**src/rtl/ballot_pkg.sv**
```systemverilog
// Shared types and constants for the ballot collector slice.
package ballot_pkg;

   localparam int unsigned N_VOTERS = 4;
   localparam int unsigned ID_W     = 2;
   localparam int unsigned CNT_W    = 3;
   localparam int unsigned CLASS_W  = 3;
   localparam int unsigned TMR_W    = 16;

   // res_class bit positions
   localparam int unsigned CLASS_LOW  = 2;
   localparam int unsigned CLASS_TIE  = 1;
   localparam int unsigned CLASS_HIGH = 0;

   typedef enum logic {
      COLLECT = 1'b0,
      RESULT  = 1'b1
   } state_t;

   typedef struct packed {
      logic [N_VOTERS-1:0] votes;
      logic [CLASS_W-1:0]  cls;
      logic [CNT_W-1:0]    count;
      logic                timeout;
   } result_t;

   function automatic logic [CNT_W-1:0] popcount(input logic [N_VOTERS-1:0] v);
      logic [CNT_W-1:0] c;
      c = '0;
      for (int i = 0; i < int'(N_VOTERS); i++) c = c + CNT_W'(v[i]);
      return c;
   endfunction

endpackage

```
**src/rtl/vote_classifier.sv**
```systemverilog
// Combinational: ballots received count and one-hot yes-count class.
module vote_classifier
   import ballot_pkg::*;
(
   input  logic [N_VOTERS-1:0] votes,
   input  logic [N_VOTERS-1:0] mask,
   output logic [CNT_W-1:0]    count,
   output logic [CLASS_W-1:0]  vote_class
);

   logic [CNT_W-1:0] yes;

   always_comb begin
      yes        = popcount(votes);
      count      = popcount(mask);
      vote_class = '0;
      if (yes <= CNT_W'(1))      vote_class[CLASS_LOW]  = 1'b1;
      else if (yes == CNT_W'(2)) vote_class[CLASS_TIE]  = 1'b1;
      else                       vote_class[CLASS_HIGH] = 1'b1;
   end

endmodule

```
**src/rtl/ballot_collector.sv**
```systemverilog
// Collects one ballot per voter, then presents a classified result.
// Optional force-close timeout compiled in with BALLOT_TIMEOUT_EN.
module ballot_collector
   import ballot_pkg::*;
#(
   parameter int unsigned TIMEOUT_CYCLES = 255
) (
   input  logic                clk,
   input  logic                rst_n,
   input  logic                vote_valid,
   output logic                vote_ready,
   input  logic [ID_W-1:0]     vote_id,
   input  logic                vote_val,
   output logic                res_valid,
   input  logic                res_ready,
   output logic [N_VOTERS-1:0] res_votes,
   output logic [CLASS_W-1:0]  res_class,
   output logic [CNT_W-1:0]    res_count,
   output logic                res_timeout,
   output logic                dup_err
);

   if (TIMEOUT_CYCLES < 1 || TIMEOUT_CYCLES > 65535) begin : g_bad_cfg
      $error("ballot_collector: TIMEOUT_CYCLES out of range 1..65535");
   end

   state_t              state, state_next;
   logic [N_VOTERS-1:0] votes, votes_next;
   logic [N_VOTERS-1:0] mask, mask_next;
   logic                dup_next;
   logic                timeout_hit;
   result_t             res_q, res_d;
   logic [CNT_W-1:0]    cls_count;
   logic [CLASS_W-1:0]  cls_class;

`ifdef BALLOT_TIMEOUT_EN
   logic [TMR_W-1:0]    tmr, tmr_next;
`endif

   // Classify the post-edge ballot set so the result can be captured on the closing edge
   vote_classifier u_classifier (
      .votes      (votes_next),
      .mask       (mask_next),
      .count      (cls_count),
      .vote_class (cls_class)
   );

   always_comb begin
      state_next  = state;
      votes_next  = votes;
      mask_next   = mask;
      dup_next    = 1'b0;
      timeout_hit = 1'b0;
      res_d       = res_q;
`ifdef BALLOT_TIMEOUT_EN
      tmr_next    = tmr;
`endif
      case (state)
         COLLECT: begin
            if (vote_valid && vote_ready) begin
               if (mask[vote_id]) begin
                  dup_next = 1'b1;
               end else begin
                  votes_next[vote_id] = vote_val;
                  mask_next[vote_id]  = 1'b1;
               end
            end
`ifdef BALLOT_TIMEOUT_EN
            // Counter only runs once the round holds at least one ballot
            if (mask != '0) begin
               tmr_next    = tmr + TMR_W'(1);
               timeout_hit = (tmr == TMR_W'(TIMEOUT_CYCLES - 1));
            end
`endif
            if (mask_next == '1 || timeout_hit) begin
               state_next    = RESULT;
               res_d.votes   = votes_next;
               res_d.cls     = cls_class;
               res_d.count   = cls_count;
               res_d.timeout = (mask_next != '1);
            end
         end
         RESULT: begin
            if (res_ready) begin
               state_next = COLLECT;
               votes_next = '0;
               mask_next  = '0;
               res_d      = '0;
`ifdef BALLOT_TIMEOUT_EN
               tmr_next   = '0;
`endif
            end
         end
         default: state_next = COLLECT;
      endcase
   end

   always_ff @(posedge clk or negedge rst_n) begin
      if (!rst_n) begin
         state      <= COLLECT;
         votes      <= '0;
         mask       <= '0;
         res_q      <= '0;
         dup_err    <= 1'b0;
         res_valid  <= 1'b0;
         vote_ready <= 1'b1;
`ifdef BALLOT_TIMEOUT_EN
         tmr        <= '0;
`endif
      end else begin
         state      <= state_next;
         votes      <= votes_next;
         mask       <= mask_next;
         res_q      <= res_d;
         dup_err    <= dup_next;
         res_valid  <= (state_next == RESULT);
         vote_ready <= (state_next == COLLECT);
`ifdef BALLOT_TIMEOUT_EN
         tmr        <= tmr_next;
`endif
      end
   end

   assign res_votes   = res_q.votes;
   assign res_class   = res_q.cls;
   assign res_count   = res_q.count;
   assign res_timeout = res_q.timeout;

endmodule

```
**config.mk**
```make
export PLATFORM = ihp-sg13g2
export DESIGN_NAME = ballot_collector
export DESIGN_NICKNAME = d
export VERILOG_FILES = /design/src/rtl/ballot_pkg.sv /design/src/rtl/vote_classifier.sv /design/src/rtl/ballot_collector.sv
export SDC_FILE = /design/constraint.sdc
export NUM_CORES = 1
export LEC_CHECK = 0
export ABC_AREA = 1
export BUFFER_PORTS_ARGS = -buffer_cell sg13g2_buf_4
export CELL_PAD_IN_SITES_DETAIL_PLACEMENT = 0
export CELL_PAD_IN_SITES_GLOBAL_PLACEMENT = 1
export CORE_AREA = 20 20 87 90
export DETAILED_ROUTE_END_ITERATION = 12
export DIE_AREA = 0 0 107 110
export GPL_TIMING_DRIVEN = 1
export PLACE_DENSITY = 0.88
export SLEW_MARGIN = 20
export SYNTH_ARGS = -nofsm -noshare
export SYNTH_HDL_FRONTEND = slang
export SYNTH_SLANG_ARGS = --single-unit
```
**constraint.sdc**
```tcl
create_clock -name clk -period 2.7 [get_ports clk]
set_input_delay 0.54 -clock clk [delete_from_list [all_inputs] [get_ports clk]]
set_output_delay 0.54 -clock clk [all_outputs]
set_load 0.1 [all_outputs]
```
**ihp-sg13g2_excerpts/config.mk**
```make
# Excerpt of ihp-sg13g2/config.mk
# The design's config.mk overrides what is set with ?=.
export DONT_USE_CELLS += \
sg13g2_lgcp_1 \
sg13g2_sighold \
sg13g2_slgcp_1 \
sg13g2_dfrbp_2
export MIN_ROUTING_LAYER    ?= Metal2
export MAX_ROUTING_LAYER    ?= Metal5
```
**ihp-sg13g2_excerpts/tech.lef**
```lef
# Excerpt of ihp-sg13g2/lef/sg13g2_tech.lef
LAYER Metal2
  TYPE ROUTING ;
  DIRECTION VERTICAL ;
  PITCH 0.48 ;
  WIDTH 0.20 ;
END Metal2
LAYER Metal3
  TYPE ROUTING ;
  DIRECTION HORIZONTAL ;
  PITCH 0.42 ;
  WIDTH 0.20 ;
END Metal3
LAYER Metal4
  TYPE ROUTING ;
  DIRECTION VERTICAL ;
  PITCH 0.48 ;
  WIDTH 0.20 ;
END Metal4
LAYER Metal5
  TYPE ROUTING ;
  DIRECTION HORIZONTAL ;
  PITCH 0.42 ;
  WIDTH 0.20 ;
END Metal5
# Excerpt of ihp-sg13g2/lef/sg13g2_stdcell.lef
SITE CoreSite
  CLASS CORE ;
  SIZE 0.48 BY 3.78 ;
END CoreSite
```
**ihp-sg13g2_excerpts/setRC.tcl**
```tcl
# Excerpt of ihp-sg13g2/setRC.tcl
# Resistance in kohm and capacitance in pF, per um of wire. Final timing uses extracted values instead.
set_layer_rc -layer Metal2 -resistance 2.53519E-03 -capacitance 1.69121E-04
set_layer_rc -layer Metal3 -resistance 1.54329E-03 -capacitance 1.82832E-04
set_layer_rc -layer Metal4 -resistance 6.31424E-04 -capacitance 1.66454E-04
set_layer_rc -layer Metal5 -resistance 6.84051E-04 -capacitance 8.57431E-05
set_wire_rc -signal -resistance 2.07259E-03 -capacitance 1.73072E-04
set_wire_rc -clock -resistance 2.48603E-03 -capacitance 1.44812E-04
```
**ihp-sg13g2_excerpts/cells.lib**
```liberty
/* Parts of the Liberty data used for synthesis and timing (excerpt, values as in the source).
   Cells: for some kinds of gate, the type with the most total area after synthesis. It also covers
   part of the worst setup path after synthesis. Some of that path's arcs have their delay table, in
   full. The other tables are samples, cut to their first index points. Everything else is left out.
   */
/* ihp-sg13g2/lib/sg13g2_stdcell_typ_1p20V_25C.lib */
library (sg13g2_stdcell_typ_1p20V_25C) {
  delay_model : table_lookup;
  capacitive_load_unit (1,pf);
  leakage_power_unit : "1pW";
  time_unit : "1ns";
  voltage_unit : "1V";
  nom_temperature : 25;
  nom_voltage : 1.2;
  operating_conditions (sg13g2_stdcell_typ_1p20V_25C) {
    process : 1;
    temperature : 25;
    voltage : 1.2;
  }
  power_lut_template (POWER_7x7ds1) {
    variable_1 : input_transition_time;
    variable_2 : total_output_net_capacitance;
  }
  lu_table_template (TIMING_DELAY_7x7ds1) {
    variable_1 : input_net_transition;
    variable_2 : total_output_net_capacitance;
  }
  power_lut_template (passive_POWER_7x1ds1) {
    variable_1 : input_transition_time;
  }
  cell (sg13g2_dfrbpq_1) {
    area : 48.9888;
    cell_leakage_power : 510.516;
    pin (Q) {
      direction : "output";
      function : "IQ";
    }
    pin (CLK) {
      direction : "input";
      capacitance : 0.00276968;
      internal_power () {
        rise_power (passive_POWER_7x1ds1) {
          index_1 ("0.0186, 0.0966");
          values ( \
            "0.0110468, 0.0106605" \
          );
        }
      }
    }
    pin (D) {
      direction : "input";
      capacitance : 0.00141962;
    }
    pin (RESET_B) {
      direction : "input";
      capacitance : 0.00508666;
    }
    ff (IQ,IQN) {
      clear : "RESET_B'";
      clocked_on : "CLK";
      next_state : "D";
    }
  }
  cell (sg13g2_inv_4) {
    area : 10.8864;
    pin (Y) {
      direction : "output";
      function : "!(A)";
      timing () {
        related_pin : "A";
        timing_sense : negative_unate;
        timing_type : combinational;
        cell_fall (TIMING_DELAY_7x7ds1) {
          index_1 ("0.0186, 0.0966, 0.174, 0.3294, 0.6408, 1.263, 2.5074");
          index_2 ("0.001, 0.0936, 0.156, 0.2592, 0.432, 0.72, 1.2");
          values ( \
            "0.0162646, 0.0721143, 0.106943, 0.164463, 0.260761, 0.421334, 0.688736", \
            "0.0319803, 0.117677, 0.155566, 0.214491, 0.310953, 0.471342, 0.73874", \
            "0.0399339, 0.151627, 0.196367, 0.260684, 0.359729, 0.520436, 0.787565", \
            "0.0498548, 0.202455, 0.260076, 0.338028, 0.4494, 0.616963, 0.884761", \
            "0.0632911, 0.277363, 0.355427, 0.458509, 0.59727, 0.791468, 1.07765", \
            "0.0809626, 0.381209, 0.492814, 0.63427, 0.822692, 1.06998, 1.41155", \
            "0.10351, 0.516585, 0.67809, 0.883321, 1.14304, 1.48649, 1.93155" \
          );
        }
      }
    }
    pin (A) {
      direction : "input";
      capacitance : 0.0112211;
    }
  }
  cell (sg13g2_nand2_1) {
    area : 7.2576;
    cell_leakage_power : 81.2456;
    pin (Y) {
      direction : "output";
      function : "!(A*B)";
      internal_power () {
        related_pin : "B";
        rise_power (POWER_7x7ds1) {
          index_1 ("0.0186, 0.0966, 0.174");
          index_2 ("0.001, 0.0234, 0.039");
          values ( \
            "0.00191815, 0.00206323, 0.00203896", \
            "0.00176814, 0.00192937, 0.00193448", \
            "0.00188254, 0.00186873, 0.00190522" \
          );
        }
      }
    }
    pin (A) {
      direction : "input";
      capacitance : 0.00288593;
    }
    pin (B) {
      direction : "input";
      capacitance : 0.00297812;
    }
  }
  cell (sg13g2_nand3_1) {
    area : 9.072;
    pin (Y) {
      direction : "output";
      function : "!(A*B*C)";
      timing () {
        related_pin : "A";
        timing_sense : negative_unate;
        timing_type : combinational;
        cell_fall (TIMING_DELAY_7x7ds1) {
          index_1 ("0.0186, 0.0966, 0.174, 0.3294, 0.6408, 1.263, 2.5074");
          index_2 ("0.001, 0.0234, 0.039, 0.0648, 0.108, 0.18, 0.3");
          values ( \
            "0.0439296, 0.180243, 0.273306, 0.426913, 0.684112, 1.11264, 1.82685", \
            "0.0694206, 0.217081, 0.310674, 0.464647, 0.722055, 1.15111, 1.86538", \
            "0.0856332, 0.252329, 0.347774, 0.502035, 0.759518, 1.18809, 1.90242", \
            "0.108146, 0.311207, 0.416124, 0.575859, 0.834069, 1.2623, 1.97746", \
            "0.140848, 0.401689, 0.527262, 0.708536, 0.98259, 1.41476, 2.12781", \
            "0.187646, 0.531913, 0.692326, 0.915855, 1.23504, 1.70455, 2.43509", \
            "0.254861, 0.712685, 0.926169, 1.21319, 1.61689, 2.17871, 2.99382" \
          );
        }
      }
    }
    pin (A) {
      direction : "input";
      capacitance : 0.00287977;
    }
    pin (B) {
      direction : "input";
      capacitance : 0.00300949;
    }
    pin (C) {
      direction : "input";
      capacitance : 0.00297917;
    }
  }
  cell (sg13g2_nor2b_1) {
    area : 9.072;
    cell_leakage_power : 130.258;
    pin (Y) {
      direction : "output";
      function : "!(A+!B_N)";
    }
    pin (A) {
      direction : "input";
      capacitance : 0.00292348;
    }
    pin (B_N) {
      direction : "input";
      capacitance : 0.00226593;
    }
  }
}
```
# --- The excerpt's cells in the synthesized netlist ---
synth_cell_usage:
  columns: ["lib_cell", "n", "total_area_um2"]
  rows:
  - ["dfrbpq_1", 22, 1077.8]
  - ["nand2_1", 25, 181.4]
  - ["nand3_1", 13, 117.9]
  - ["nor2b_1", 9, 81.6]
  - ["inv_4", 3, 32.7]
  - ["other types (16)", 57, 547.9]
  - ["all cells", 129, 2039.4]

# --- Cell delays on the worst setup path before layout ---
# Ideal clock, no wire load.
synth_path_start:
  path_kind: "input port to flip-flop"
  port_arrival_ns: 0.5400
synth_arcs:
  columns: ["lib_cell", "pins", "edges", "in_slew_ns", "load_cap_pF", "cell_delay_ns", "out_arrival_ns"]
  rows:
  - ["inv_4", "A to Y", "rise to fall", 0.0000, 0.0144, 0.0195, 0.5595]
  - ["nand3_1", "A to Y", "fall to rise", 0.0142, 0.0060, 0.0381, 0.5977]
  - ["nand2_2", "B to Y", "rise to fall", 0.0455, 0.0055, 0.0519, 0.6496]
  - ["nor2_2", "B to Y", "fall to rise", 0.0312, 0.0262, 0.1130, 0.7626]
  - ["nand2_1", "A to Y", "rise to fall", 0.1252, 0.0028, 0.0676, 0.8303]
  - ["nand2_1", "A to Y", "fall to rise", 0.0483, 0.0052, 0.0443, 0.8746]
  - ["nand3_1", "A to Y", "rise to fall", 0.0370, 0.0088, 0.0982, 0.9728]
  - ["nand2_2", "A to Y", "fall to rise", 0.0982, 0.0105, 0.0579, 1.0307]
  - ["nand2_2", "B to Y", "rise to fall", 0.0462, 0.0058, 0.0528, 1.0836]
  - ["nand3_1", "B to Y", "fall to rise", 0.0384, 0.0093, 0.0616, 1.1452]
  - ["nand3_1", "B to Y", "rise to fall", 0.0622, 0.0114, 0.1329, 1.2780]
  - ["a21oi_1", "A1 to Y", "fall to rise", 0.1192, 0.0031, 0.0901, 1.3681]
  - ["nand2_1", "B to Y", "rise to fall", 0.0568, 0.0028, 0.0553, 1.4234]
  - ["nand2_1", "A to Y", "fall to rise", 0.0338, 0.0014, 0.0280, 1.4515]
synth_capture:
  arrival_ns: 1.4515
  required_time_ns: 2.5806
  path_slack_ns: 1.1291

==> impl_results.rst <==
.. list-table::
   :header-rows: 1

   * - Metric
     - Value
   * - Average wire per standard cell
     - 22.9 microns
   * - Area fraction of the dominant cell type after synthesis
     - 52.8%
   * - Worst hold-check path type
     - register to register
   * - CTS sink count
     - 22
   * - Global-route wire length before repair
     - 5730 microns
   * - Leakage power of the design
     - 129 nW
   * - Min cycle time layout
     - ~1.8 ns
   * - Final global-route overflow total
     - 0
   * - Tapcell count
     - 0
   * - Kind of critical path
     - input pin to register
   * - Initial Util
     - between 40% and 50%
   * - Port Buffers
     - 20
   * - Finished Core Util
     - 56.2%
   * - Relative area change from synthesis to final layout
     - 18.1%
   * - Die Width
     - 107 microns
   * - Count of vias placed by the detailed router
     - 931
   * - Setup-failing EPs final
     - 0
   * - Number of antenna violations at the first check in global routing
     - 0
   * - Final hold violation count
     - 0
   * - Kind of capture point of the worst setup path
     - register
   * - DR pass1 iterations
     - 4
   * - Remaining max-slew budget at the tightest pin
     - 90.5%
   * - Fraction of the yosys area taken by sequential cells
     - between 50% and 60%
   * - Final setup slack of the worst path
     - 0.939 ns
   * - Library cell occupying the most area in the post-synthesis netlist
     - sg13g2_dfrbpq_1
   * - Number of global-route vias before repair
     - ~900
   * - Dominant combinational cell family by area after synthesis
     - simple AND/OR/NAND/NOR gates
   * - DPL Wire Length
     - 3010 microns
   * - Total negative slack for setup checks
     - 0 ns
   * - Placed Instances
     - 153
   * - Cell types with the largest area share after synthesis
     - sg13g2_dfrbpq_1, sg13g2_nand2_1, sg13g2_nand3_1, sg13g2_nand2_2, sg13g2_nor2b_1
   * - Residual antenna-violating net count after detailed routing
     - 0
   * - Number of buffers created by CTS
     - 5
   * - Clk slew on worst S/H paths
     - ~0.06 ns
   * - Placement Rows
     - 17
   * - Placeable core region
     - around 4300 sq um
   * - CTS Root Cell
     - sg13g2_buf_2
   * - Predominant post-synthesis flop cell
     - sg13g2_dfrbpq_1
   * - Tot GR Track Use
     - 4.59%
   * - Cell count of the worst hold path
     - 1
   * - Post-place instance area
     - approximately 2400 sq um
   * - Final hold slack
     - ~0.28 ns
   * - Layout fillers
     - ~250
   * - Total power of the final layout
     - 1.31 mW
   * - Mean number of vias per cell
     - between 5 and 6
   * - Xor-xnor portion of the synthesized cell area
     - 0%
   * - Chip height
     - 110 microns
   * - Depth of the CTS H-tree
     - 2
   * - Count of pins over their slew limit
     - 0
   * - Maximum clock path buffer count
     - 2
   * - Worst endpoint required time
     - about 2.8 ns
   * - Detailed router's first-iteration violation count
     - 68
   * - Power per cell area
     - 543 nW/um^2
   * - Count of synthesis-stage warnings from yosys
     - 1
   * - Endpoint of the worst-slack reg-to-reg timing path
     - res_class[0]
   * - Global placer's final weighted congestion
     - 0.457
   * - Share of the clock period used by the worst path
     - about two thirds
   * - Place WS
     - 0.748 ns
   * - Antenna fix cells
     - 0
   * - Area of the mapped netlist
     - ~2000 sq um
   * - F_max
     - ~0.57 GHz
   * - Multiplexer fraction of the synthesized cell area
     - 0.890%
   * - Commonest cells post-synth
     - sg13g2_nand2_1, sg13g2_dfrbpq_1, sg13g2_nand3_1
   * - Compound-gate portion of the synthesized area
     - about 6.1%
   * - Die area
     - 11,800 sq um
   * - Insertion delay to the later sink of the worst-skew pair
     - about 0.19 ns
   * - Number of I/O pins
     - 21
   * - Outcome
     - complete, no violations
   * - Beginning of the worst hold path
     - res_timeout
   * - Proportion of layout cells with a drive suffix above 1
     - 28.7%
   * - Final standard cell count with taps included and fillers excluded
     - 160
   * - TritonCTS clock tree
     - built
   * - Setup slack of the most critical reg-to-reg path
     - 1.17 ns
   * - Cell count after synthesis
     - approximately 130
   * - Number of distinct library cells after synthesis
     - 21
   * - Nets in the synthesized netlist
     - 136
   * - Max Fanout on Critical Path
     - 8
   * - Startpoint Class
     - input pin
   * - Final routed wirelength across all metal layers
     - 3660 microns
   * - Max-capacitance violation count
     - 0
   * - Residual DRC count
     - 0
   * - Dominant cell by count in the synthesized netlist
     - sg13g2_nand2_1
   * - Post-synthesis simple-gate area fraction
     - 34.3%
   * - Cells on worst reg2reg path
     - 12
   * - Setup Fix Bufs, Post-CTS
     - 0
   * - Post-layout net count
     - about 170
   * - Transition time at the pin with the least slew margin
     - 0.239 ns
   * - Post-Syn Area per Cell
     - 15.8 sq um
   * - CTS-repair resized insts
     - 0
   * - Register bit count reported by yosys
     - 22
   * - Endpoint of the worst hold-timing path
     - res_timeout
   * - CP arrival
     - 1.84 ns
   * - Worst setup skew after layout
     - 0.00404 ns
   * - Unrepaired setup endpoints after global routing
     - false
   * - Post-CTS Hold Fix Bufs
     - 0
   * - Fin area
     - 2410 sq um
   * - Max-fanout violation count
     - 0
   * - Worst supply voltage drop on vdd
     - 0.00318 V
   * - R2r startpoint
     - state
   * - Largest net degree at the start of global routing
     - 9
## final cells by class
| cell class | instances | area [sq um] | share of cell area (%) |
|---|---|---|---|
| multi-input cells | 92 | 842 | 35.0 |
| inverters | 14 | 105 | 4.37 |
| clock buffers | 5 | 45.4 | 1.88 |
| repair buffers | 25 | 327 | 13.6 |
| flip-flops and latches | 22 | 1080 | 44.8 |
| clock inverters | 2 | 10.9 | 0.452 |
## cell families (layout without fill, tap and decap cells)
| kind of cell | Yosys count | in the layout |
|---|---|---|
| buffers and inverters | 15 | 46 |
| multiplexers | 1 | 1 |
| AO/OA/AOI/OAI | 13 | 13 |
| AND/OR/NAND/NOR | 78 | 78 |
| flip-flops | 22 | 22 |
## sequential cells by signal (all words and copies together), names as in the netlist
signal / cells
dup_err: 1
mask: 4
res_class: 3
res_count: 3
res_timeout: 1
res_votes: 4
state: 1
vote_ready: 1
votes: 4
## where the power goes
| group | switching (mW) | total (mW) | internal (mW) |
|---|---|---|---|
| logic | 0.393 | 0.562 | 0.169 |
| registers | 0.0437 | 0.640 | 0.597 |
| clock network | 0.0660 | 0.105 | 0.0392 |
| total | 0.503 | 1.31 | 0.805 |
## layout by cell type, fill, tap and decap left out, drive strengths merged
cell type,count
dfrbpq,22
a21o,2
nor2b,10
nand2b,2
nand3,13
a21oi,7
mux2,1
buf,30
nor2,12
inv,16
nand4,2
o21ai,4
nand2,34
nor3,5
## worst max-delay path, cell delays in order
cell and delay, ns:
sg13g2_buf_4 0.09, sg13g2_inv_4 0.03, sg13g2_nand3_1 0.05, sg13g2_nand2_2 0.05
sg13g2_nor2_2 0.07, sg13g2_buf_1 0.16, sg13g2_nand2_1 0.08, sg13g2_nand2_1 0.07
sg13g2_nand3_1 0.15, sg13g2_nand2_2 0.07, sg13g2_nand2_2 0.06, sg13g2_nand3_1 0.07
sg13g2_nand3_1 0.15, sg13g2_a21oi_1 0.10, sg13g2_nand2_1 0.06, sg13g2_nand2_1 0.03
## worst max path at each step
stage	from	endpoint	slack [ns]	cells past startpoint
floorplan	vote_id[0]	res_class[0]	1.13	14
global placement	vote_id[0]	res_class[0]	0.80	16
detailed placement	vote_id[1]	res_class[0]	0.75	16
CTS	vote_id[1]	res_class[0]	0.96	16
global route	vote_id[1]	res_class[0]	0.83	19
finish	vote_id[1]	res_class[0]	0.94	16
## routing by layer
metal / vias to the layer above / GRT usage (%) / wire (microns)
Metal2: 431 / 12.9 / 2220
Metal1: 493 / - / -
Metal5: - / 0 / 0
Metal4: 0 / 0 / 36
Metal3: 7 / 6.18 / 1400
Power figures use the tool's default switching activity.
